This design was run with a modified .lib file in place of the original IHP SG13G2 PDK's. Gate delays, capacitances and power were changed (see the excerpt below), so these are not the results of the original IHP SG13G2. The PDK's .lef, .gds and wire RC files are unchanged.

[config.mk]
export PLATFORM = ihp-sg13g2
export DESIGN_NAME = sparse_gen_flat
export DESIGN_NICKNAME = d
export VERILOG_FILES = /design/src/rtl/bike_keygen_pkg.sv /design/src/rtl/sparse_gen_if.sv /design/src/rtl/sparse_gen_dup_scan.sv /design/src/rtl/sparse_gen.sv /design/src/flat_wrapper.sv
export SDC_FILE = /design/constraint.sdc
export NUM_CORES = 1
export LEC_CHECK = 0
export BUFFER_PORTS_ARGS = -buffer_cell sg13g2_buf_2
export CORE_MARGIN = 25
export CORE_UTILIZATION = 45
export CTS_CLUSTER_SIZE = 4
export DETAILED_ROUTE_END_ITERATION = 8
export LIB_FILES = /design/modified/sg13g2_stdcell_typ_1p20V_25C.lib
export PLACE_DENSITY = 0.73
export REMOVE_ABC_BUFFERS = 1
export SLEW_MARGIN = 20
export SYNTH_ARGS = -nofsm -noshare
export SYNTH_HDL_FRONTEND = slang
export SYNTH_SLANG_ARGS = --single-unit
export TNS_END_PERCENT = 5
[constraint.sdc]
create_clock -name clk -period 1.8 [get_ports clk]
set_input_delay 0.09 -clock clk [delete_from_list [all_inputs] [get_ports clk]]
set_output_delay 0.09 -clock clk [all_outputs]
set_load 0.05 [all_outputs]
[src/rtl/bike_keygen_pkg.sv]
// bike_keygen_pkg: shared constants for the BIKE key-generation blocks.
// Holds the sparse generator FSM encoding, default ring/weight/width
// constants and a saturating counter helper.
package bike_keygen_pkg;

    localparam int R_DEF        = 10163;
    localparam int W_DEF        = 71;
    localparam int H_DAT_W_DEF  = 14;
    localparam int H_ADDR_W_DEF = 7;
    localparam int RND_W_DEF    = 32;

    typedef logic [2:0] sg_state_t;

    localparam logic [2:0] ST_IDLE  = 3'd0;
    localparam logic [2:0] ST_FETCH = 3'd1;
    localparam logic [2:0] ST_CHECK = 3'd2;
    localparam logic [2:0] ST_WRITE = 3'd3;
    localparam logic [2:0] ST_FIN   = 3'd4;

    localparam logic [15:0] REJ_MAX = 16'hFFFF;

    // Increment a 16-bit statistic, holding at all-ones instead of wrapping.
    function automatic logic [15:0] sat_inc16(input logic [15:0] v);
        if (v == REJ_MAX) begin
            sat_inc16 = v;
        end else begin
            sat_inc16 = v + 16'd1;
        end
    endfunction

endpackage

[src/rtl/sparse_gen_if.sv]
// sparse_gen_if: random-word handshake plus sparse RAM port of sparse_gen.
// master = the generator, slave = random source / RAM side.
interface sparse_gen_if #(
    parameter int RND_W    = 32,
    parameter int H_ADDR_W = 7,
    parameter int H_DAT_W  = 14
);
    logic                rnd_valid;
    logic                rnd_ready;
    logic [RND_W-1:0]    rnd_data;
    logic [H_ADDR_W-1:0] h_spa_addra;
    logic                h_spa_wea;
    logic [H_DAT_W-1:0]  h_spa_douta;
    logic [H_DAT_W-1:0]  h_spa_dina;

    modport master (
        input  rnd_valid, rnd_data, h_spa_dina,
        output rnd_ready, h_spa_addra, h_spa_wea, h_spa_douta
    );

    modport slave (
        output rnd_valid, rnd_data, h_spa_dina,
        input  rnd_ready, h_spa_addra, h_spa_wea, h_spa_douta
    );
endinterface

[src/rtl/sparse_gen_dup_scan.sv]
// sparse_dup_scan: owns the sparse RAM address register. In scan mode it
// walks addresses 0..last, one per cycle, and compares each read word with
// the candidate one cycle later (RAM read latency), flagging hit or miss.
// In load mode it simply presents the write address for the parent.
module sparse_dup_scan #(
    parameter int H_ADDR_W = 7,
    parameter int H_DAT_W  = 14
) (
    input  logic                clk,
    input  logic                rst_b,
    input  logic                start_i,
    input  logic                load_i,
    input  logic [H_ADDR_W-1:0] load_addr_i,
    input  logic [H_ADDR_W-1:0] last_addr_i,
    input  logic [H_DAT_W-1:0]  cand_i,
    input  logic [H_DAT_W-1:0]  dina_i,
    output logic [H_ADDR_W-1:0] addr_o,
    output logic                hit_o,
    output logic                miss_o
);
    logic [H_ADDR_W-1:0] addr_q;
    logic                issue_q;     // addr_q is a live read this cycle
    logic                cmp_q;       // dina_i holds data for a scanned address
    logic                cmp_last_q;  // that address was the last one
    logic                eq_s;

    assign eq_s   = (dina_i == cand_i);
    assign hit_o  = cmp_q & eq_s;
    assign miss_o = cmp_q & cmp_last_q & ~eq_s;
    assign addr_o = addr_q;

    // Address sequencer and compare pipeline; a hit or final miss ends the scan.
    always_ff @(posedge clk or negedge rst_b) begin
        if (!rst_b) begin
            addr_q     <= '0;
            issue_q    <= 1'b0;
            cmp_q      <= 1'b0;
            cmp_last_q <= 1'b0;
        end else if (load_i) begin
            addr_q     <= load_addr_i;
            issue_q    <= 1'b0;
            cmp_q      <= 1'b0;
            cmp_last_q <= 1'b0;
        end else if (start_i) begin
            addr_q     <= '0;
            issue_q    <= 1'b1;
            cmp_q      <= 1'b0;
            cmp_last_q <= 1'b0;
        end else if (hit_o || miss_o) begin
            issue_q    <= 1'b0;
            cmp_q      <= 1'b0;
            cmp_last_q <= 1'b0;
        end else if (issue_q) begin
            cmp_q      <= 1'b1;
            cmp_last_q <= (addr_q == last_addr_i);
            if (addr_q == last_addr_i) begin
                issue_q <= 1'b0;
            end else begin
                addr_q <= addr_q + H_ADDR_W'(1);
            end
        end else begin
            cmp_q      <= 1'b0;
            cmp_last_q <= 1'b0;
        end
    end

endmodule

[src/rtl/sparse_gen.sv]
// sparse_gen: draws W distinct positions in 0..r-1 from a random word
// stream and writes them to a sparse RAM at addresses 0..W-1. Out-of-range
// words and duplicates are discarded, since the downstream dense expansion
// XORs each position in and a duplicate would cancel a bit.
// Optional feature: define SPARSE_GEN_STAT_EN to add the reject_cnt output.
module sparse_gen
    import bike_keygen_pkg::*;
#(
    parameter int r        = R_DEF,
    parameter int W        = W_DEF,
    parameter int H_ADDR_W = H_ADDR_W_DEF,
    parameter int H_DAT_W  = H_DAT_W_DEF,
    parameter int RND_W    = RND_W_DEF
) (
    input  logic          clk,
    input  logic          rst_b,
    input  logic          start,
    output logic          done,
    sparse_gen_if.master  bus
`ifdef SPARSE_GEN_STAT_EN
    ,
    output logic [15:0]   reject_cnt
`endif
);
    localparam int CNT_W = $clog2(W + 1);
    localparam logic [H_DAT_W:0] R_LIM = (H_DAT_W + 1)'(r);
    localparam logic [CNT_W-1:0] W_LIM = CNT_W'(W);

    sg_state_t            state_q, state_d;
    logic [CNT_W-1:0]     count_q, count_d, count_inc_s;
    logic [H_DAT_W-1:0]   cand_q, cand_d, rnd_cand_s;
    logic                 rnd_ready_q, wea_q, done_q;
    logic [H_DAT_W-1:0]   douta_q;
    logic                 hs_s, in_range_s;
    logic                 scan_start_s, scan_load_s, hit_s, miss_s;
    logic [H_ADDR_W-1:0]  last_addr_s, scan_addr_s;

    assign rnd_cand_s  = bus.rnd_data[H_DAT_W-1:0];
    assign hs_s        = bus.rnd_valid & rnd_ready_q;
    assign in_range_s  = ({1'b0, rnd_cand_s} < R_LIM);
    assign count_inc_s = count_q + CNT_W'(1);
    assign last_addr_s = H_ADDR_W'(count_q - CNT_W'(1));
    assign scan_load_s = (state_d == ST_WRITE);

    // Next-state, entry count and candidate selection.
    always_comb begin
        state_d      = state_q;
        count_d      = count_q;
        cand_d       = cand_q;
        scan_start_s = 1'b0;
        case (state_q)
            ST_IDLE: begin
                if (start) begin
                    state_d = ST_FETCH;
                    count_d = '0;
                end else begin
                    state_d = ST_IDLE;
                end
            end
            ST_FETCH: begin
                if (hs_s) begin
                    cand_d = rnd_cand_s;
                    if (!in_range_s) begin
                        state_d = ST_FETCH;
                    end else if (count_q == '0) begin
                        state_d = ST_WRITE;
                    end else begin
                        state_d      = ST_CHECK;
                        scan_start_s = 1'b1;
                    end
                end else begin
                    state_d = ST_FETCH;
                end
            end
            ST_CHECK: begin
                if (hit_s) begin
                    state_d = ST_FETCH;
                end else if (miss_s) begin
                    state_d = ST_WRITE;
                end else begin
                    state_d = ST_CHECK;
                end
            end
            ST_WRITE: begin
                count_d = count_inc_s;
                if (count_inc_s == W_LIM) begin
                    state_d = ST_FIN;
                end else begin
                    state_d = ST_FETCH;
                end
            end
            ST_FIN: begin
                state_d = ST_IDLE;
            end
            default: begin
                state_d = ST_IDLE;
            end
        endcase
    end

    // State and datapath registers; outputs are registered from the next state.
    always_ff @(posedge clk or negedge rst_b) begin
        if (!rst_b) begin
            state_q     <= ST_IDLE;
            count_q     <= '0;
            cand_q      <= '0;
            rnd_ready_q <= 1'b0;
            wea_q       <= 1'b0;
            douta_q     <= '0;
            done_q      <= 1'b0;
        end else begin
            state_q     <= state_d;
            count_q     <= count_d;
            cand_q      <= cand_d;
            rnd_ready_q <= (state_d == ST_FETCH);
            wea_q       <= (state_d == ST_WRITE);
            douta_q     <= (state_d == ST_WRITE) ? cand_d : '0;
            done_q      <= (state_d == ST_FIN);
        end
    end

    sparse_dup_scan #(
        .H_ADDR_W (H_ADDR_W),
        .H_DAT_W  (H_DAT_W)
    ) u_scan (
        .clk         (clk),
        .rst_b       (rst_b),
        .start_i     (scan_start_s),
        .load_i      (scan_load_s),
        .load_addr_i (H_ADDR_W'(count_q)),
        .last_addr_i (last_addr_s),
        .cand_i      (cand_q),
        .dina_i      (bus.h_spa_dina),
        .addr_o      (scan_addr_s),
        .hit_o       (hit_s),
        .miss_o      (miss_s)
    );

    assign bus.rnd_ready   = rnd_ready_q;
    assign bus.h_spa_addra = scan_addr_s;
    assign bus.h_spa_wea   = wea_q;
    assign bus.h_spa_douta = douta_q;
    assign done            = done_q;

`ifdef SPARSE_GEN_STAT_EN
    logic [15:0] rej_q;
    logic        range_rej_s;

    assign range_rej_s = (state_q == ST_FETCH) & hs_s & ~in_range_s;

    // Count range and duplicate rejects since the last start, saturating.
    always_ff @(posedge clk or negedge rst_b) begin
        if (!rst_b) begin
            rej_q <= 16'd0;
        end else if ((state_q == ST_IDLE) && start) begin
            rej_q <= 16'd0;
        end else if (range_rej_s || hit_s) begin
            rej_q <= sat_inc16(rej_q);
        end else begin
            rej_q <= rej_q;
        end
    end

    assign reject_cnt = rej_q;
`endif

endmodule
[src/flat_wrapper.sv]
// flat-port wrapper written by rule: the top's interface ports become plain ports
module sparse_gen_flat import bike_keygen_pkg::*;
#(
    parameter int r        = R_DEF,
    parameter int W        = W_DEF,
    parameter int H_ADDR_W = H_ADDR_W_DEF,
    parameter int H_DAT_W  = H_DAT_W_DEF,
    parameter int RND_W    = RND_W_DEF
)
  (clk, rst_b, start, done, bus_rnd_valid, bus_rnd_data, bus_h_spa_dina, bus_rnd_ready, bus_h_spa_addra, bus_h_spa_wea, bus_h_spa_douta);
  sparse_gen_if #(.RND_W(RND_W), .H_ADDR_W(H_ADDR_W), .H_DAT_W(H_DAT_W)) bus_i ();
  input  logic clk;
  input  logic rst_b;
  input  logic start;
  output logic done;
  input wire logic [$bits(bus_i.rnd_valid)-1:0] bus_rnd_valid;
  input wire logic [$bits(bus_i.rnd_data)-1:0] bus_rnd_data;
  input wire logic [$bits(bus_i.h_spa_dina)-1:0] bus_h_spa_dina;
  output wire logic [$bits(bus_i.rnd_ready)-1:0] bus_rnd_ready;
  output wire logic [$bits(bus_i.h_spa_addra)-1:0] bus_h_spa_addra;
  output wire logic [$bits(bus_i.h_spa_wea)-1:0] bus_h_spa_wea;
  output wire logic [$bits(bus_i.h_spa_douta)-1:0] bus_h_spa_douta;
  assign bus_i.rnd_valid = bus_rnd_valid;
  assign bus_i.rnd_data = bus_rnd_data;
  assign bus_i.h_spa_dina = bus_h_spa_dina;
  assign bus_rnd_ready = bus_i.rnd_ready;
  assign bus_h_spa_addra = bus_i.h_spa_addra;
  assign bus_h_spa_wea = bus_i.h_spa_wea;
  assign bus_h_spa_douta = bus_i.h_spa_douta;
  sparse_gen #(.r(r), .W(W), .H_ADDR_W(H_ADDR_W), .H_DAT_W(H_DAT_W), .RND_W(RND_W)) u_core (.clk(clk), .rst_b(rst_b), .start(start), .done(done), .bus(bus_i));
endmodule
[ihp-sg13g2_excerpts/config.mk]
# From ihp-sg13g2/config.mk (excerpt)
# The design's config.mk overrides what is set with ?=.
export DONT_USE_CELLS += \
sg13g2_lgcp_1 \
sg13g2_sighold \
sg13g2_slgcp_1 \
sg13g2_dfrbp_2
export CORE_MARGIN ?= 17.5
export PLACE_DENSITY ?= 0.65
export MIN_ROUTING_LAYER    ?= Metal2
export MAX_ROUTING_LAYER    ?= Metal5
[ihp-sg13g2_excerpts/tech.lef]
# From ihp-sg13g2/lef/sg13g2_tech.lef (excerpt)
LAYER Metal2
  TYPE ROUTING ;
  DIRECTION VERTICAL ;
  PITCH 0.48 ;
  WIDTH 0.20 ;
END Metal2
LAYER Metal3
  TYPE ROUTING ;
  DIRECTION HORIZONTAL ;
  PITCH 0.42 ;
  WIDTH 0.20 ;
END Metal3
LAYER Metal4
  TYPE ROUTING ;
  DIRECTION VERTICAL ;
  PITCH 0.48 ;
  WIDTH 0.20 ;
END Metal4
LAYER Metal5
  TYPE ROUTING ;
  DIRECTION HORIZONTAL ;
  PITCH 0.42 ;
  WIDTH 0.20 ;
END Metal5
# From ihp-sg13g2/lef/sg13g2_stdcell.lef (excerpt)
SITE CoreSite
  CLASS CORE ;
  SIZE 0.48 BY 3.78 ;
END CoreSite
[ihp-sg13g2_excerpts/setRC.tcl]
# From ihp-sg13g2/setRC.tcl (excerpt)
# Resistance in kohm and capacitance in pF, per um of wire. Final timing uses extracted values instead.
set_layer_rc -layer Metal2 -resistance 2.53519E-03 -capacitance 1.69121E-04
set_layer_rc -layer Metal3 -resistance 1.54329E-03 -capacitance 1.82832E-04
set_layer_rc -layer Metal4 -resistance 6.31424E-04 -capacitance 1.66454E-04
set_layer_rc -layer Metal5 -resistance 6.84051E-04 -capacitance 8.57431E-05
set_wire_rc -signal -resistance 2.07259E-03 -capacitance 1.73072E-04
set_wire_rc -clock -resistance 2.48603E-03 -capacitance 1.44812E-04
[ihp-sg13g2_excerpts/modified/cells.lib]
/* modified .lib (not the original values) */
/* An excerpt, not the whole library; the values are the modified ones that the flow read. It holds,
   for a selection of cell families, the type with the most instances after synthesis of run 1. It
   also covers part of the worst setup path after synthesis of run 1. Some of that path's arcs have
   their delay table, with only the index points near the path's slews and loads. Where several
   tables fit an arc's edges, the slowest sets its delay; tables that set no delay on this path are
   left out. Further tables are examples, with their first few index points only. Other cells,
   attributes and tables are omitted. */
/* /design/modified/sg13g2_stdcell_typ_1p20V_25C.lib (modified) */
library (sg13g2_stdcell_typ_1p20V_25C) {
  delay_model : table_lookup;
  capacitive_load_unit (1,pf);
  leakage_power_unit : "1pW";
  time_unit : "1ns";
  voltage_unit : "1V";
  nom_voltage : 1.2;
  power_lut_template (POWER_7x7ds1) {
    variable_1 : input_transition_time;
    variable_2 : total_output_net_capacitance;
  }
  lu_table_template (TIMING_DELAY_7x7ds1) {
    variable_1 : input_net_transition;
    variable_2 : total_output_net_capacitance;
  }
  power_lut_template (passive_POWER_7x1ds1) {
    variable_1 : input_transition_time;
  }
  cell (sg13g2_a21o_1) {
    area : 12.7008;
    cell_leakage_power : 193.121;
    pin (X) {
      direction : "output";
      function : "((A1*A2)+B1)";
      max_capacitance : 0.3;
      timing () {
        related_pin : "B1";
        timing_sense : positive_unate;
        timing_type : combinational;
        when : "(A1 * !A2)";
        cell_rise (TIMING_DELAY_7x7ds1) {
          index_1 ("0.0186, 0.0966, 0.174");
          index_2 ("0.001, 0.0234");
          values ( \
            "0.0587122, 0.132292", \
            "0.0965129, 0.171825", \
            "0.120102, 0.198004" \
          );
        }
      }
    }
    pin (A1) {
      direction : "input";
      capacitance : 0.00211971;
    }
    pin (A2) {
      direction : "input";
      capacitance : 0.00218973;
    }
    pin (B1) {
      direction : "input";
      capacitance : 0.00205267;
    }
  }
  cell (sg13g2_and2_1) {
    area : 9.072;
    cell_leakage_power : 125.225;
    pin (X) {
      direction : "output";
      function : "(A*B)";
      max_capacitance : 0.3;
    }
    pin (A) {
      direction : "input";
      capacitance : 0.00233916;
    }
    pin (B) {
      direction : "input";
      capacitance : 0.00233323;
    }
  }
  cell (sg13g2_and4_2) {
    area : 16.3296;
    pin (X) {
      direction : "output";
      function : "(A*B*C*D)";
      max_capacitance : 0.6;
      timing () {
        related_pin : "C";
        timing_sense : positive_unate;
        timing_type : combinational;
        cell_fall (TIMING_DELAY_7x7ds1) {
          index_1 ("0.0966, 0.174");
          index_2 ("0.001, 0.0468");
          values ( \
            "0.154137, 0.237112", \
            "0.191427, 0.276623" \
          );
        }
      }
    }
    pin (A) {
      direction : "input";
      capacitance : 0.00218378;
    }
    pin (B) {
      direction : "input";
      capacitance : 0.00229317;
    }
    pin (C) {
      direction : "input";
      capacitance : 0.00229116;
    }
    pin (D) {
      direction : "input";
      capacitance : 0.00229733;
    }
  }
  cell (sg13g2_buf_8) {
    area : 23.5872;
    cell_leakage_power : 734.251;
    pin (X) {
      direction : "output";
      function : "A";
      max_capacitance : 2.4;
      timing () {
        related_pin : "A";
        timing_sense : positive_unate;
        timing_type : combinational;
        cell_fall (TIMING_DELAY_7x7ds1) {
          index_1 ("0.174, 0.3294");
          index_2 ("0.001, 0.1872");
          values ( \
            "0.171164, 0.26558", \
            "0.220123, 0.321236" \
          );
        }
      }
    }
    pin (A) {
      direction : "input";
      capacitance : 0.00813749;
    }
  }
  cell (sg13g2_dfrbpq_1) {
    area : 48.9888;
    cell_leakage_power : 484.99;
    pin (Q) {
      direction : "output";
      function : "IQ";
      max_capacitance : 0.3;
      timing () {
        related_pin : "CLK";
        timing_sense : non_unate;
        timing_type : rising_edge;
        cell_rise (TIMING_DELAY_7x7ds1) {
          index_1 ("0.0186, 0.0966, 0.174");
          index_2 ("0.0234, 0.039, 0.0648, 0.108");
          values ( \
            "0.237065, 0.283413, 0.360314, 0.488224", \
            "0.277881, 0.324353, 0.400871, 0.528866", \
            "0.305218, 0.351678, 0.428184, 0.556139" \
          );
        }
      }
    }
    pin (CLK) {
      direction : "input";
      capacitance : 0.00301895;
      internal_power () {
        rise_power (passive_POWER_7x1ds1) {
          index_1 ("0.0186, 0.0966, 0.174");
          values ( \
            "0.0149132, 0.0143917, 0.0144273" \
          );
        }
      }
    }
    pin (D) {
      direction : "input";
      capacitance : 0.00154739;
    }
    pin (RESET_B) {
      direction : "input";
      capacitance : 0.00554446;
    }
    ff (IQ,IQN) {
      clear : "RESET_B'";
      clocked_on : "CLK";
      next_state : "D";
    }
  }
  cell (sg13g2_inv_1) {
    area : 5.4432;
    cell_leakage_power : 117.816;
    pin (Y) {
      direction : "output";
      function : "!(A)";
      max_capacitance : 0.3;
      timing () {
        related_pin : "A";
        timing_sense : negative_unate;
        timing_type : combinational;
        cell_rise (TIMING_DELAY_7x7ds1) {
          index_1 ("0.0186, 0.0966, 0.174");
          index_2 ("0.001, 0.0234");
          values ( \
            "0.0187139, 0.0772562", \
            "0.0362484, 0.115915", \
            "0.045008, 0.146537" \
          );
        }
      }
    }
    pin (A) {
      direction : "input";
      capacitance : 0.00237998;
    }
  }
  cell (sg13g2_mux2_1) {
    area : 18.144;
    cell_leakage_power : 266.046;
    pin (X) {
      direction : "output";
      function : "(!S*A0)+(S*A1)";
      max_capacitance : 0.3;
      timing () {
        related_pin : "A0";
        timing_sense : positive_unate;
        timing_type : combinational;
        cell_rise (TIMING_DELAY_7x7ds1) {
          index_1 ("0.0186, 0.0966, 0.174");
          index_2 ("0.001, 0.0234, 0.039");
          values ( \
            "0.0715415, 0.135491, 0.175688", \
            "0.103701, 0.167952, 0.208236", \
            "0.125585, 0.190644, 0.231058" \
          );
        }
      }
      internal_power () {
        related_pin : "S";
        rise_power (POWER_7x7ds1) {
          index_1 ("0.0186, 0.0966, 0.174");
          index_2 ("0.001, 0.0234, 0.039");
          values ( \
            "0.0133429, 0.0139023, 0.0139428", \
            "0.0132086, 0.0137397, 0.0138255", \
            "0.0131627, 0.0135898, 0.0136803" \
          );
        }
      }
    }
    pin (A0) {
      direction : "input";
      capacitance : 0.00322544;
    }
    pin (A1) {
      direction : "input";
      capacitance : 0.00334615;
    }
    pin (S) {
      direction : "input";
      capacitance : 0.00585836;
    }
  }
  cell (sg13g2_nand2_1) {
    area : 7.2576;
    cell_leakage_power : 107.244;
    pin (Y) {
      direction : "output";
      function : "!(A*B)";
      max_capacitance : 0.3;
    }
    pin (A) {
      direction : "input";
      capacitance : 0.00230874;
    }
    pin (B) {
      direction : "input";
      capacitance : 0.0023825;
    }
  }
  cell (sg13g2_nand4_1) {
    area : 10.8864;
    pin (Y) {
      direction : "output";
      function : "!(A*B*C*D)";
      max_capacitance : 0.3;
      timing () {
        related_pin : "D";
        timing_sense : negative_unate;
        timing_type : combinational;
        cell_fall (TIMING_DELAY_7x7ds1) {
          index_1 ("0.0186, 0.0966");
          index_2 ("0.001, 0.0234");
          values ( \
            "0.0995476, 0.313068", \
            "0.130553, 0.347982" \
          );
        }
      }
    }
    pin (A) {
      direction : "input";
      capacitance : 0.00229682;
    }
    pin (B) {
      direction : "input";
      capacitance : 0.00240827;
    }
    pin (C) {
      direction : "input";
      capacitance : 0.00242326;
    }
    pin (D) {
      direction : "input";
      capacitance : 0.00239947;
    }
  }
  cell (sg13g2_nor2_1) {
    area : 7.2576;
    cell_leakage_power : 107.801;
    pin (Y) {
      direction : "output";
      function : "!(A+B)";
      max_capacitance : 0.3;
    }
    pin (A) {
      direction : "input";
      capacitance : 0.00328393;
    }
    pin (B) {
      direction : "input";
      capacitance : 0.00315258;
    }
  }
  cell (sg13g2_nor3_1) {
    area : 9.072;
    pin (Y) {
      direction : "output";
      function : "!(A+B+C)";
      max_capacitance : 0.3;
      timing () {
        related_pin : "A";
        timing_sense : negative_unate;
        timing_type : combinational;
        cell_rise (TIMING_DELAY_7x7ds1) {
          index_1 ("0.0186, 0.0966");
          index_2 ("0.001, 0.0234");
          values ( \
            "0.0928876, 0.333478", \
            "0.123831, 0.366611" \
          );
        }
      }
    }
    pin (A) {
      direction : "input";
      capacitance : 0.00325186;
    }
    pin (B) {
      direction : "input";
      capacitance : 0.00326404;
    }
    pin (C) {
      direction : "input";
      capacitance : 0.00313066;
    }
  }
  cell (sg13g2_o21ai_1) {
    area : 9.072;
    cell_leakage_power : 144.37;
    pin (Y) {
      direction : "output";
      function : "!((A1+A2)*B1)";
      max_capacitance : 0.3;
      timing () {
        related_pin : "A1";
        timing_sense : negative_unate;
        timing_type : combinational;
        cell_rise (TIMING_DELAY_7x7ds1) {
          index_1 ("0.0186, 0.0966, 0.174");
          index_2 ("0.001, 0.0234");
          values ( \
            "0.0942465, 0.315314", \
            "0.134441, 0.361005", \
            "0.160576, 0.400109" \
          );
        }
      }
    }
    pin (A1) {
      direction : "input";
      capacitance : 0.00320297;
    }
    pin (A2) {
      direction : "input";
      capacitance : 0.00317357;
    }
    pin (B1) {
      direction : "input";
      capacitance : 0.00304915;
    }
  }
  cell (sg13g2_or3_2) {
    area : 14.5152;
    pin (X) {
      direction : "output";
      function : "(A+B+C)";
      max_capacitance : 0.6;
      timing () {
        related_pin : "B";
        timing_sense : positive_unate;
        timing_type : combinational;
        cell_fall (TIMING_DELAY_7x7ds1) {
          index_1 ("0.0186, 0.0966, 0.174");
          index_2 ("0.001, 0.0468");
          values ( \
            "0.184967, 0.288643", \
            "0.217683, 0.321733", \
            "0.244606, 0.349371" \
          );
        }
      }
    }
    pin (A) {
      direction : "input";
      capacitance : 0.00271497;
    }
    pin (B) {
      direction : "input";
      capacitance : 0.00264762;
    }
    pin (C) {
      direction : "input";
      capacitance : 0.00251655;
    }
  }
  cell (sg13g2_or4_2) {
    area : 16.3296;
    cell_leakage_power : 285.743;
    pin (X) {
      direction : "output";
      function : "(A+B+C+D)";
      max_capacitance : 0.6;
    }
    pin (A) {
      direction : "input";
      capacitance : 0.00269632;
    }
    pin (B) {
      direction : "input";
      capacitance : 0.00261989;
    }
    pin (C) {
      direction : "input";
      capacitance : 0.00258668;
    }
    pin (D) {
      direction : "input";
      capacitance : 0.00249696;
    }
  }
  cell (sg13g2_xnor2_1) {
    area : 14.5152;
    cell_leakage_power : 292.15;
    pin (Y) {
      direction : "output";
      function : "!(A^B)";
      max_capacitance : 0.3;
      internal_power () {
        related_pin : "B";
        rise_power (POWER_7x7ds1) {
          index_1 ("0.0186, 0.0966, 0.174");
          index_2 ("0.001, 0.0234, 0.039");
          values ( \
            "0.00707965, 0.00705022, 0.00688961", \
            "0.00677955, 0.00691986, 0.00688576", \
            "0.00678451, 0.00693226, 0.00688332" \
          );
        }
      }
    }
    pin (A) {
      direction : "input";
      capacitance : 0.00477852;
    }
    pin (B) {
      direction : "input";
      capacitance : 0.00432506;
    }
  }
  cell (sg13g2_xor2_1) {
    area : 14.5152;
    pin (X) {
      direction : "output";
      function : "(A^B)";
      max_capacitance : 0.3;
      timing () {
        related_pin : "B";
        timing_sense : non_unate;
        timing_type : combinational;
        cell_fall (TIMING_DELAY_7x7ds1) {
          index_1 ("0.174, 0.3294");
          index_2 ("0.001, 0.0234");
          values ( \
            "0.105827, 0.260121", \
            "0.136716, 0.331502" \
          );
        }
      }
    }
    pin (A) {
      direction : "input";
      capacitance : 0.00488348;
    }
    pin (B) {
      direction : "input";
      capacitance : 0.00436527;
    }
  }
}
# results with the modified .lib
==> The excerpt's cells in the synthesized netlist of run 1 <==
{ "synth_cells_by_type": {"columns": ["lib_cell", "count", "area_um2"], "rows": [
  ["dfrbpq_1", 50, 2449.4],
  ["xnor2_1", 21, 304.8],
  ["and2_1", 17, 154.2],
  ["o21ai_1", 17, 154.2],
  ["mux2_1", 15, 272.2],
  ["nand2_1", 15, 108.9],
  ["nor2_1", 12, 87.1],
  ["inv_1", 9, 49.0],
  ["a21o_1", 7, 88.9],
  ["nand4_1", 7, 76.2],
  ["nor3_1", 7, 63.5],
  ["buf_8", 6, 141.5],
  ["xor2_1", 4, 58.1],
  ["or4_2", 2, 32.7],
  ["or3_2", 2, 29.0],
  ["and4_2", 1, 16.3],
  ["types not in the excerpt (19)", 51, 549.8],
  ["total", 243, 4635.8]
]} }

==> Cell delays on the worst setup path before layout of run 1 <==
No wires, ideal clock.
{ "synth_path_start": {"kind": "reg-to-reg", "launch_clk_at_ns": 0.0000} }
{ "synth_arcs": {"columns": ["lib_cell", "arc", "edges", "input_slew_ns", "load_pF", "arc_delay_ns"], "rows": [
  ["dfrbpq_1", "CLK->Q", "rise->rise", 0.0000, 0.0603, 0.3372],
  ["xor2_1", "B->X", "rise->fall", 0.2685, 0.0105, 0.2006],
  ["and4_2", "C->X", "fall->fall", 0.1485, 0.0033, 0.1834],
  ["nor3_1", "A->Y", "fall->rise", 0.0330, 0.0027, 0.1170],
  ["or4_2", "A->X", "rise->rise", 0.0969, 0.0132, 0.1634],
  ["nand4_1", "D->Y", "rise->fall", 0.0509, 0.0080, 0.1796],
  ["buf_8", "A->X", "fall->fall", 0.1927, 0.0188, 0.1862],
  ["or3_2", "B->X", "fall->fall", 0.0410, 0.0023, 0.1973],
  ["a221oi_1", "B2->Y", "fall->rise", 0.0479, 0.0021, 0.1422],
  ["a21o_1", "B1->X", "rise->rise", 0.1083, 0.0015, 0.1019]
]} }
{ "synth_capture": {"arrival_time_ns": 1.8087, "t_required_ns": 1.6738, "setup_slack_ns": -0.1349} }

# results with the modified .lib
==> flow_metrics.env, run 1 <==
export IMPL_run_status="complete, but fails checks"
export IMPL_failing_checks="setup timing"
export IMPL_finish_instance_area_um2=5900
export IMPL_setup_viol=3
export IMPL_buffer_ports_inserted=55
export IMPL_total_number_of_nets_in_the_final_design=414
export IMPL_antenna_violating_nets_post_route=0
export IMPL_layout_area_growth_over_synthesis_pct=27.2
export IMPL_timing_slew_headroom_pct=86.7
export IMPL_timing_final_max_slew_violations=0
export IMPL_wl_per_cell_um=26.2
export IMPL_insertedDiodeCount=0
export IMPL_power_leakage_uw=0.330
export IMPL_drt_iter0_drc=108
export IMPL_floorplan_core_area_um2=9910
export IMPL_vdd_ir_drop_worst_mv=6.64
export IMPL_grt_overflow_total=0
export IMPL_die_area_um2=23000
export IMPL_worst_ep_arrival_time_ns=2.08
export IMPL_largest_net_degree_at_the_start_of_global_routing=9
export IMPL_final_hold_violation_count=0
export IMPL_cts_reportedPaths_clkPinSlew_ns=0.07
export IMPL_unique_masters_post_synth=35
export IMPL_cap_viol_max_count=0
export IMPL_grt_total_usage_pct=5.86
export IMPL_via_count_of_the_first_global_routing_pass=2211
export IMPL_pwr_density_cell_nw_per_um2=859
export IMPL_gpl_final_weighted_congestion=0.561
export IMPL_drt_drc_violations_left=0
export IMPL_timing_critical_path_from_type="register"
export IMPL_yosysWarningCount=1
export IMPL_htree_levels=3
export IMPL_first_pass_grt_wire_length_um=15100
export IMPL_cts_inserted_buffers=9
export IMPL_timing_reg2reg_worst_path_depth=9
export IMPL_synth_area_per_cell_um2=19.1
export IMPL_detailedPlacementHpwl_um=7340
export IMPL_worstPathRequired_ns=2.03
export IMPL_fanout_violations=0
export IMPL_timing_critical_path_to_type="register"
export IMPL_cts_root_buf="sg13g2_buf_4"
export IMPL_cts_root_to_sink_buffers=2
export IMPL_worst_slew_pin_slew_ns=0.333
export IMPL_floorplan_die_width_um=151
export IMPL_syn_cell_area_um2=4640
export IMPL_cts_num_sinks=50
export IMPL_crit_path_category="register to register"
export IMPL_fin_crit_sh_pct=103
export IMPL_ratio_of_cells_with_drive_above_1_in_the_final_layout_pct=29.3
export IMPL_avgViaCountPerCell=5.61
export IMPL_grt_setup_unrepaired="yes"
export IMPL_cts_tree="built"
export IMPL_fmax_ghz=0.538
export IMPL_synthCells=243
export IMPL_clkLatencyLatePin_ns=0.34
export IMPL_synth_seq_area_share_pct=52.8
export IMPL_initial_antenna_violation_count=0
export IMPL_num_vias=2064
export IMPL_post_dp_cell_area_um2=5390
export IMPL_ys_flop_type="sg13g2_dfrbpq_1"
export IMPL_period_minus_slack_ns=1.86
export IMPL_std_cell_rows=26
export IMPL_worst_slack_setup_final_ns=-0.0583
export IMPL_finalSetupTns_ns=-0.132
export IMPL_drt_pass1_iter_count=4
export IMPL_drt_total_wl_um=9660
export IMPL_nWellTaps=0
export IMPL_floorplan_initialDensity_pct=46.8
export IMPL_skew_final_ns=0.00361
export IMPL_ys_seq_elements=50
export IMPL_hold_path_class="primary input to async pin"
export IMPL_worst_path_max_fanout=4
export IMPL_chipHeight_um=151
export IMPL_io_pins=74
## final cells by class
type | count | area [um2]
clock buffer | 15 | 218
inverter | 10 | 59.9
sequential | 50 | 2470
fill | 496 | 4010
timing repair buffer | 122 | 1190
multi-input combinational | 171 | 1960
## layer usage
metal	global-route usage, %	vias up	wire, um
Metal5	0	-	0
Metal4	0	0	156
Metal3	9.27	25	4390
Metal2	14.8	916	5110
Metal1	-	1123	-
## state kept, by name, indices dropped and copies added, names as in the netlist
name	cells
u_core.bus.h_spa_douta	14
u_core.bus.h_spa_wea	1
u_core.bus.rnd_ready	1
u_core.cand_q	14
u_core.count_q	7
u_core.state_q	3
u_core.u_scan.addr_o	7
u_core.u_scan.cmp_last_q	1
u_core.u_scan.cmp_q	1
u_core.u_scan.issue_q	1
## cell usage after synthesis (all sizes together) (5+ instances only)
| master | count | share of area, % |
|---|---|---|
| a21o | 7 | 1.9 |
| a21oi | 7 | 1.4 |
| and2 | 17 | 3.3 |
| buf | 12 | 4.2 |
| dfrbpq | 50 | 53 |
| inv | 10 | 1.2 |
| mux2 | 16 | 6.3 |
| nand2 | 16 | 2.6 |
| nand3 | 9 | 1.8 |
| nand4 | 7 | 1.6 |
| nor2 | 12 | 1.9 |
| nor2b | 7 | 1.4 |
| nor3 | 7 | 1.4 |
| nor4 | 5 | 1.6 |
| o21ai | 17 | 3.3 |
| xnor2 | 21 | 6.6 |
## timing repair
action                                 CTS  global route
setup buffers                            1             0
endpoints found under the hold margin   14             0
setup endpoints to repair               20            23
pin swaps                                9             4
resized for setup                       10            10
hold buffers                            14             0
## cell families (layout without fill, tap and decap cells)
| family | Yosys count | after routing | share of synthesized area [%] |
|---|---|---|---|
| AND/OR/NAND/NOR | 95 | 95 | 19.7 |
| buffers and inverters | 22 | 147 | 5.44 |
| flip-flops | 50 | 50 | 52.8 |
| XOR/XNOR | 25 | 25 | 7.83 |
| AO/OA/AOI/OAI | 35 | 35 | 7.87 |
| multiplexers | 16 | 16 | 6.30 |
## report_power, final
part           internal (uW)  switching, uW
combinational            781            838
sequential              2760            147
clock                    284            262
## final timing paths
| path | end | slack [ns] | from |
|---|---|---|---|
| max | u_core.u_scan.addr_o[5] | -0.06 | u_core.cand_q[2] |
| min | u_core.count_q[6] | 0.04 | rst_b |
| max reg2reg | u_core.u_scan.addr_o[5] | -0.06 | u_core.cand_q[2] |
| min reg2reg | u_core.cand_q[7] | 0.36 | u_core.cand_q[7] |
| max in group asynchronous | u_core.u_scan.addr_o[1] | 1.16 | rst_b |
| min in group clk | u_core.u_scan.issue_q | 0.26 | bus_rnd_valid |
## per-stage QoR
| step | hold WS (ns) | util, % | total power (uW) | cells | setup WS, ns |
|---|---|---|---|---|---|
| after detailed placement | 0.329 | 54.5 | 4500 | 339 | -0.0900 |
| after global placement | 0.324 | 54.5 | 4460 | 339 | -0.0391 |
| after global routing | 0.0370 | 59.5 | 5310 | 368 | -0.183 |
| after floorplan | 0.194 | - | 3950 | 231 | -0.227 |
| final | 0.0418 | 59.5 | 5070 | 368 | -0.0583 |
| after CTS | 0.0413 | 59.2 | 5070 | 368 | -0.0329 |
## worst max-delay path, cell delays in order, from the launching register on
cell and delay (ns):
sg13g2_dfrbpq_2 0.22, sg13g2_xnor2_1 0.11, sg13g2_nand4_1 0.28, sg13g2_nor4_2 0.21
sg13g2_buf_2 0.19, sg13g2_buf_1 0.10, sg13g2_o21ai_1 0.11, sg13g2_buf_1 0.18
sg13g2_a221oi_1 0.21, sg13g2_a21o_1 0.13
## placed cells by master (no fill, tap or decap), types with 2 or more instances in the layout
master                instances
sg13g2_xor2_1                 4
sg13g2_nor2_1                12
sg13g2_inv_1                  9
sg13g2_a21oi_1                7
sg13g2_nand4_1                7
sg13g2_nor2b_1                7
sg13g2_nand2b_1               4
sg13g2_buf_4                 16
sg13g2_nor3_1                 7
sg13g2_a221oi_1               4
sg13g2_buf_1                 39
sg13g2_nand2_1               15
sg13g2_or4_2                  2
sg13g2_and2_1                17
sg13g2_buf_2                 66
sg13g2_dfrbpq_2              11
sg13g2_xnor2_1               21
sg13g2_nor4_2                 4
sg13g2_nand3_1                9
sg13g2_o21ai_1               17
sg13g2_dfrbpq_1              39
sg13g2_mux2_1                15
sg13g2_or3_2                  2
sg13g2_dlygate4sd3_1         14
sg13g2_a21o_1                 7
Power figures use the tool's default switching activity.
==> run 2, diff against run 1 <==
Settings changed: BUFFER_PORTS_ARGS -buffer_cell sg13g2_buf_2 to not set, DONT_BUFFER_PORTS set to 1, PLACE_DENSITY 0.73 to not set.
# results with the modified .lib
==> flow_metrics.env, run 2 (same netlist as run 1, synthesis figures left out) <==
export IMPL_leading_cell_types_in_the_layout_fill_and_taps_excluded="sg13g2_dfrbpq_1, sg13g2_buf_1, sg13g2_xnor2_1"
export IMPL_run_status="complete, but fails checks"
export IMPL_grt_total_usage_pct=5.37
export IMPL_ratio_of_cells_with_drive_above_1_in_the_final_layout_pct=17.6
export IMPL_worst_ep_arrival_time_ns=2.05
export IMPL_holdWs_ns=0.154
export IMPL_floorplan_core_area_um2=9910
export IMPL_via_count_of_the_first_global_routing_pass=2004
export IMPL_wl_per_cell_um=28.7
export IMPL_skew_final_ns=0.0142
export IMPL_avgViaCountPerCell=5.93
export IMPL_crit_path_cell_trace="nor4_2 > and4_2 > nor3_2 > or4_2 > nand4_1 > buf_4 > buf_8 > nor2_2 > xnor2_1 > o21ai_1"
export IMPL_worst_slack_setup_final_ns=-0.0509
export IMPL_drt_iter0_drc=132
export IMPL_antenna_violating_nets_post_route=0
export IMPL_grt_setup_unrepaired="yes"
export IMPL_cts_num_sinks=50
export IMPL_std_cell_rows=26
export IMPL_crit_path_category="register to register"
export IMPL_power_leakage_uw=0.350
export IMPL_clkLatencyLatePin_ns=0.34
export IMPL_most_frequent_standard_cell_in_the_layout_excluding_fill_and_tap_cells="sg13g2_dfrbpq_1"
export IMPL_final_hold_violation_count=0
export IMPL_insertedDiodeCount=0
export IMPL_path_delay_family="simple AND/OR/NAND/NOR gates"
export IMPL_io_pins=74
export IMPL_hold_path_class="primary input to register"
export IMPL_htree_levels=3
export IMPL_failing_checks="fanout limit, setup timing"
export IMPL_worstPathBufferInverterCount=2
export IMPL_largest_net_degree_at_the_start_of_global_routing=51
export IMPL_worst_path_largest_cell_delay_ns=0.27
export IMPL_drt_pass1_iter_count=4
export IMPL_worst_slew_pin_slew_ns=0.404
export IMPL_worstPathRequired_ns=2.00
export IMPL_power_total_uw=5010
export IMPL_layout_area_seq_um2=2460
export IMPL_cap_viol_max_count=0
export IMPL_fanout_violations=1
export IMPL_initial_antenna_violation_count=0
export IMPL_die_area_um2=23000
export IMPL_critical_path_slowest_cell="sg13g2_and4_2"
export IMPL_nWellTaps=0
export IMPL_timing_final_max_slew_violations=0
export IMPL_drt_total_wl_um=9120
export IMPL_total_number_of_nets_in_the_final_design=364
export IMPL_grt_overflow_total=0
export IMPL_place_worst_setup_slack_ns=-0.118
export IMPL_layout_area_growth_over_synthesis_pct=19.3
export IMPL_floorplan_die_width_um=151
export IMPL_fin_crit_sh_pct=103
export IMPL_worst_path_max_fanout=5
export IMPL_fill_cells=516
export IMPL_drt_drc_violations_left=0
export IMPL_timing_critical_path_from_type="register"
export IMPL_cts_tree="built"
export IMPL_floorplan_initialDensity_pct=46.8
export IMPL_gpl_final_weighted_congestion=0.536
export IMPL_vdd_ir_drop_worst_mv=13.8
export IMPL_setup_viol=4
export IMPL_fmax_ghz=0.540
export IMPL_timing_slew_headroom_pct=83.9
export IMPL_timing_critical_path_to_type="register"
export IMPL_buffer_ports_inserted=0
export IMPL_detailedPlacementHpwl_um=6640
export IMPL_multi_input_area_um2=1990
export IMPL_post_dp_cell_area_um2=4860
export IMPL_chipHeight_um=151
export IMPL_first_pass_grt_wire_length_um=13900
export IMPL_cts_root_to_sink_buffers=2
export IMPL_period_minus_slack_ns=1.85
export IMPL_pwr_density_cell_nw_per_um2=906
export IMPL_cts_inserted_buffers=9
export IMPL_cts_root_buf="sg13g2_buf_4"
export IMPL_finish_instance_area_um2=5530
export IMPL_num_vias=1885
export IMPL_cts_reportedPaths_clkPinSlew_ns=0.08
-- run 2: repair_timing --
action / 4_1_cts / 5_1_grt
hold buffers: 14 / 2
gates resized for setup: 14 / 14
setup buffers: 1 / 2
endpoints found under the setup margin: 19 / 25
hold endpoints to repair: 78 / 50
pin swaps: 12 / 12
-- run 2: layout make-up --
class | count | share of cell area [%]
clock buffers | 15 | 3.94
flip-flops and latches | 50 | 44.5
inverters | 10 | 1.08
multi-input cells | 171 | 35.9
repair buffers | 72 | 14.6
-- run 2: through the flow --
stage / setup TNS, ns / utilization [%] / std cells
3_5_place_dp: -0.789 / 49.0 / 284
6_report: -0.0887 / 55.8 / 318
5_1_grt: -2.55 / 55.8 / 318
4_1_cts: -0.0963 / 54.2 / 314
2_1_floorplan: -3.56 / - / 231
3_3_place_gp: -0.679 / 49.0 / 284
-- run 2: worst paths after layout --
path / cells after the start / from / slack, ns / end
min in group asynchronous: 2 / rst_b / 0.65 / u_core.u_scan.addr_o[4]
max in group asynchronous: 2 / rst_b / 1.10 / u_core.bus.h_spa_douta[10]
setup reg to reg: 10 / u_core.count_q[2] / -0.05 / u_core.u_scan.addr_o[3]
setup / recovery: 10 / u_core.count_q[2] / -0.05 / u_core.u_scan.addr_o[3]
hold reg to reg: 1 / u_core.cand_q[9] / 0.37 / u_core.cand_q[9]
hold / removal: 3 / bus_rnd_valid / 0.15 / u_core.cand_q[5]
-- run 2: layer usage --
layer / global-route usage [%] / vias up / wire length, um
Metal3: 9.15 / 18 / 4230
Metal4: 0 / 0 / 61
Metal5: 0 / - / 0
Metal1: - / 1021 / -
Metal2: 12.7 / 846 / 4820
-- run 2: worst register-to-register path: stages, from the launching register on --
cell	delay (ns)
sg13g2_dfrbpq_2	0.23
sg13g2_nor4_2	0.22
sg13g2_and4_2	0.27
sg13g2_nor3_2	0.06
sg13g2_or4_2	0.24
sg13g2_nand4_1	0.09
sg13g2_buf_4	0.19
sg13g2_buf_8	0.11
sg13g2_nor2_2	0.03
sg13g2_xnor2_1	0.11
sg13g2_o21ai_1	0.16
-- run 2: power breakdown --
group / switching [uW] / total (uW) / internal [uW]
combinational: 700 / 1450 / 751
sequential: 267 / 3010 / 2740
clock: 269 / 554 / 284
==> run 3, diff against run 2 <==
Settings changed: SETUP_SLACK_MARGIN set to 0.15.
Clock period 1.8 ns to 1.81 ns, I/O delays scaled along.
# results with the modified .lib
==> flow_metrics.env, run 3 (same netlist as run 1, synthesis figures left out) <==
export IMPL_worst_path_max_fanout=5
export IMPL_initial_antenna_violation_count=0
export IMPL_antenna_violating_nets_post_route=0
export IMPL_drt_pass1_iter_count=4
export IMPL_power_total_uw=4960
export IMPL_drt_total_wl_um=9190
export IMPL_cts_num_sinks=50
export IMPL_largest_net_degree_at_the_start_of_global_routing=51
export IMPL_timing_critical_path_to_type="register"
export IMPL_post_dp_cell_area_um2=4850
export IMPL_timing_final_max_slew_violations=0
export IMPL_via_count_of_the_first_global_routing_pass=2028
export IMPL_drt_drc_violations_left=0
export IMPL_setup_reg_to_reg_worst_slack_ns=-0.06
export IMPL_fin_crit_sh_pct=103
export IMPL_critical_path_depth=10
export IMPL_wl_per_cell_um=28.8
export IMPL_pwr_density_cell_nw_per_um2=905
export IMPL_first_pass_grt_wire_length_um=14300
export IMPL_nWellTaps=0
export IMPL_buffer_ports_inserted=0
export IMPL_power_leakage_uw=0.350
export IMPL_period_minus_slack_ns=1.87
export IMPL_num_vias=1901
export IMPL_path_delay_family="simple AND/OR/NAND/NOR gates"
export IMPL_worstPathRequired_ns=2.00
export IMPL_timing_critical_path_from_type="register"
export IMPL_run_status="complete, but fails checks"
export IMPL_timing_reg2reg_worst_path_depth=10
export IMPL_worst_ep_arrival_time_ns=2.06
export IMPL_r2r_end="u_core.u_scan.addr_o[3]"
export IMPL_fill_cells=531
export IMPL_ratio_of_cells_with_drive_above_1_in_the_final_layout_pct=17.6
export IMPL_io_pins=74
export IMPL_setup_viol=4
export IMPL_crit_path_cell_trace="or4_1 > buf_2 > xnor2_1 > or4_2 > nand4_1 > buf_4 > buf_8 > nor2_2 > xnor2_1 > o21ai_1"
export IMPL_avgViaCountPerCell=5.96
export IMPL_leading_cell_types_in_the_layout_fill_and_taps_excluded="sg13g2_dfrbpq_1, sg13g2_buf_1, sg13g2_xnor2_1"
export IMPL_vdd_ir_drop_worst_mv=11.8
export IMPL_cts_root_buf="sg13g2_buf_4"
export IMPL_cap_viol_max_count=0
export IMPL_most_frequent_standard_cell_in_the_layout_excluding_fill_and_tap_cells="sg13g2_dfrbpq_1"
export IMPL_hold_path_class="primary input to async pin"
export IMPL_critical_path_reg2reg_startpoint="u_core.count_q[0]"
export IMPL_cts_tree="built"
export IMPL_worst_path_largest_cell_delay_ns=0.28
export IMPL_timing_slew_headroom_pct=83.1
export IMPL_htree_levels=3
export IMPL_failing_checks="fanout limit, setup timing"
export IMPL_gpl_final_weighted_congestion=0.539
export IMPL_cts_reportedPaths_clkPinSlew_ns=0.08
export IMPL_final_hold_violation_count=0
export IMPL_launch_point_of_the_worst_path="u_core.count_q[0]"
export IMPL_post_layout_utilization_of_the_core_pct=55.3
export IMPL_drt_iter0_drc=83
export IMPL_critical_path_slowest_cell="sg13g2_or4_1"
export IMPL_detailedPlacementHpwl_um=6740
export IMPL_crit_path_end="u_core.u_scan.addr_o[3]"
export IMPL_finalSetupTns_ns=-0.0841
export IMPL_final_non_filler_cells=319
export IMPL_finish_instance_area_um2=5480
export IMPL_clkLatencyLatePin_ns=0.34
export IMPL_grt_overflow_total=0
export IMPL_cts_inserted_buffers=9
export IMPL_worst_slack_setup_final_ns=-0.0581
export IMPL_cts_root_to_sink_buffers=2
export IMPL_critical_path_most_common_cell="sg13g2_xnor2_1"
export IMPL_floorplan_core_area_um2=9910
export IMPL_grt_setup_unrepaired="yes"
export IMPL_chipHeight_um=151
export IMPL_skew_final_ns=0.0151
export IMPL_dp_cells=284
export IMPL_fmax_ghz=0.535
export IMPL_floorplan_initialDensity_pct=46.8
export IMPL_worst_slew_pin_slew_ns=0.423
export IMPL_die_area_um2=23000
export IMPL_floorplan_die_width_um=151
export IMPL_total_number_of_nets_in_the_final_design=365
export IMPL_worstPathBufferInverterCount=3
export IMPL_layout_area_growth_over_synthesis_pct=18.2
export IMPL_fanout_violations=1
export IMPL_crit_path_category="register to register"
export IMPL_insertedDiodeCount=0
export IMPL_std_cell_rows=26
export IMPL_grt_total_usage_pct=5.53
run 3: cell count changes in the layout (fill, tap and decap cells not counted), sizes merged:
cell and delta:
buf +2, dlygate4sd3 -1
run 3: cell type report:
cell class | count | area [um2] | area share (%)
timing repair buffer | 73 | 777 | 14.2
multi-input combinational | 171 | 1960 | 35.8
inverter | 10 | 59.9 | 1.09
clock buffer | 15 | 218 | 3.97
sequential | 50 | 2460 | 44.9
run 3: routing by layer:
layer | vias to the layer above | track usage (%) | routed length, um
Metal1 | 1025 | - | -
Metal2 | 868 | 13.2 | 4810
Metal3 | 8 | 9.30 | 4340
Metal4 | 0 | 0 | 33
Metal5 | - | 0 | 0
run 3: worst reg2reg max path, stage delays in order (launching register included):
cell             delay (ns)
sg13g2_dfrbpq_2        0.23
sg13g2_or4_1           0.28
sg13g2_buf_2           0.14
sg13g2_xnor2_1         0.11
sg13g2_or4_2           0.27
sg13g2_nand4_1         0.08
sg13g2_buf_4           0.18
sg13g2_buf_8           0.11
sg13g2_nor2_2          0.03
sg13g2_xnor2_1         0.12
sg13g2_o21ai_1         0.17
run 3: what timing repair did:
| item | CTS | global route |
|---|---|---|
| hold buffers | 14 | 1 |
| setup endpoints to repair | 26 | 29 |
| gates resized for setup | 17 | 10 |
| setup buffers | 2 | 3 |
| pin swaps | 18 | 7 |
| hold endpoints to repair | 78 | 50 |
run 3: worst min path at each step:
| stage | from | endpoint | cells after the start |
|---|---|---|---|
| after floorplan | rst_b | u_core.bus.h_spa_douta[0] | 0 |
| after global placement | rst_b | u_core.u_scan.addr_o[4] | 0 |
| after detailed placement | rst_b | u_core.u_scan.addr_o[4] | 0 |
| after CTS | rst_b | u_core.u_scan.addr_o[4] | 0 |
| after global routing | rst_b | u_core.u_scan.addr_o[5] | 1 |
| final | rst_b | u_core.u_scan.addr_o[5] | 1 |
run 3: through the flow:
stage | hold slack, ns | setup slack, ns
floorplan | 0.194 | -0.217
detailed placement | 0.227 | -0.0935
finish | 0.0480 | -0.0581
CTS | -0.137 | -0.0223
global route | 0.00421 | -0.154
global placement | 0.229 | -0.0788
run 3: power by group:
part	internal [uW]	switching, uW
sequential	2730	268
clock	283	268
combinational	727	682
total	3740	1220
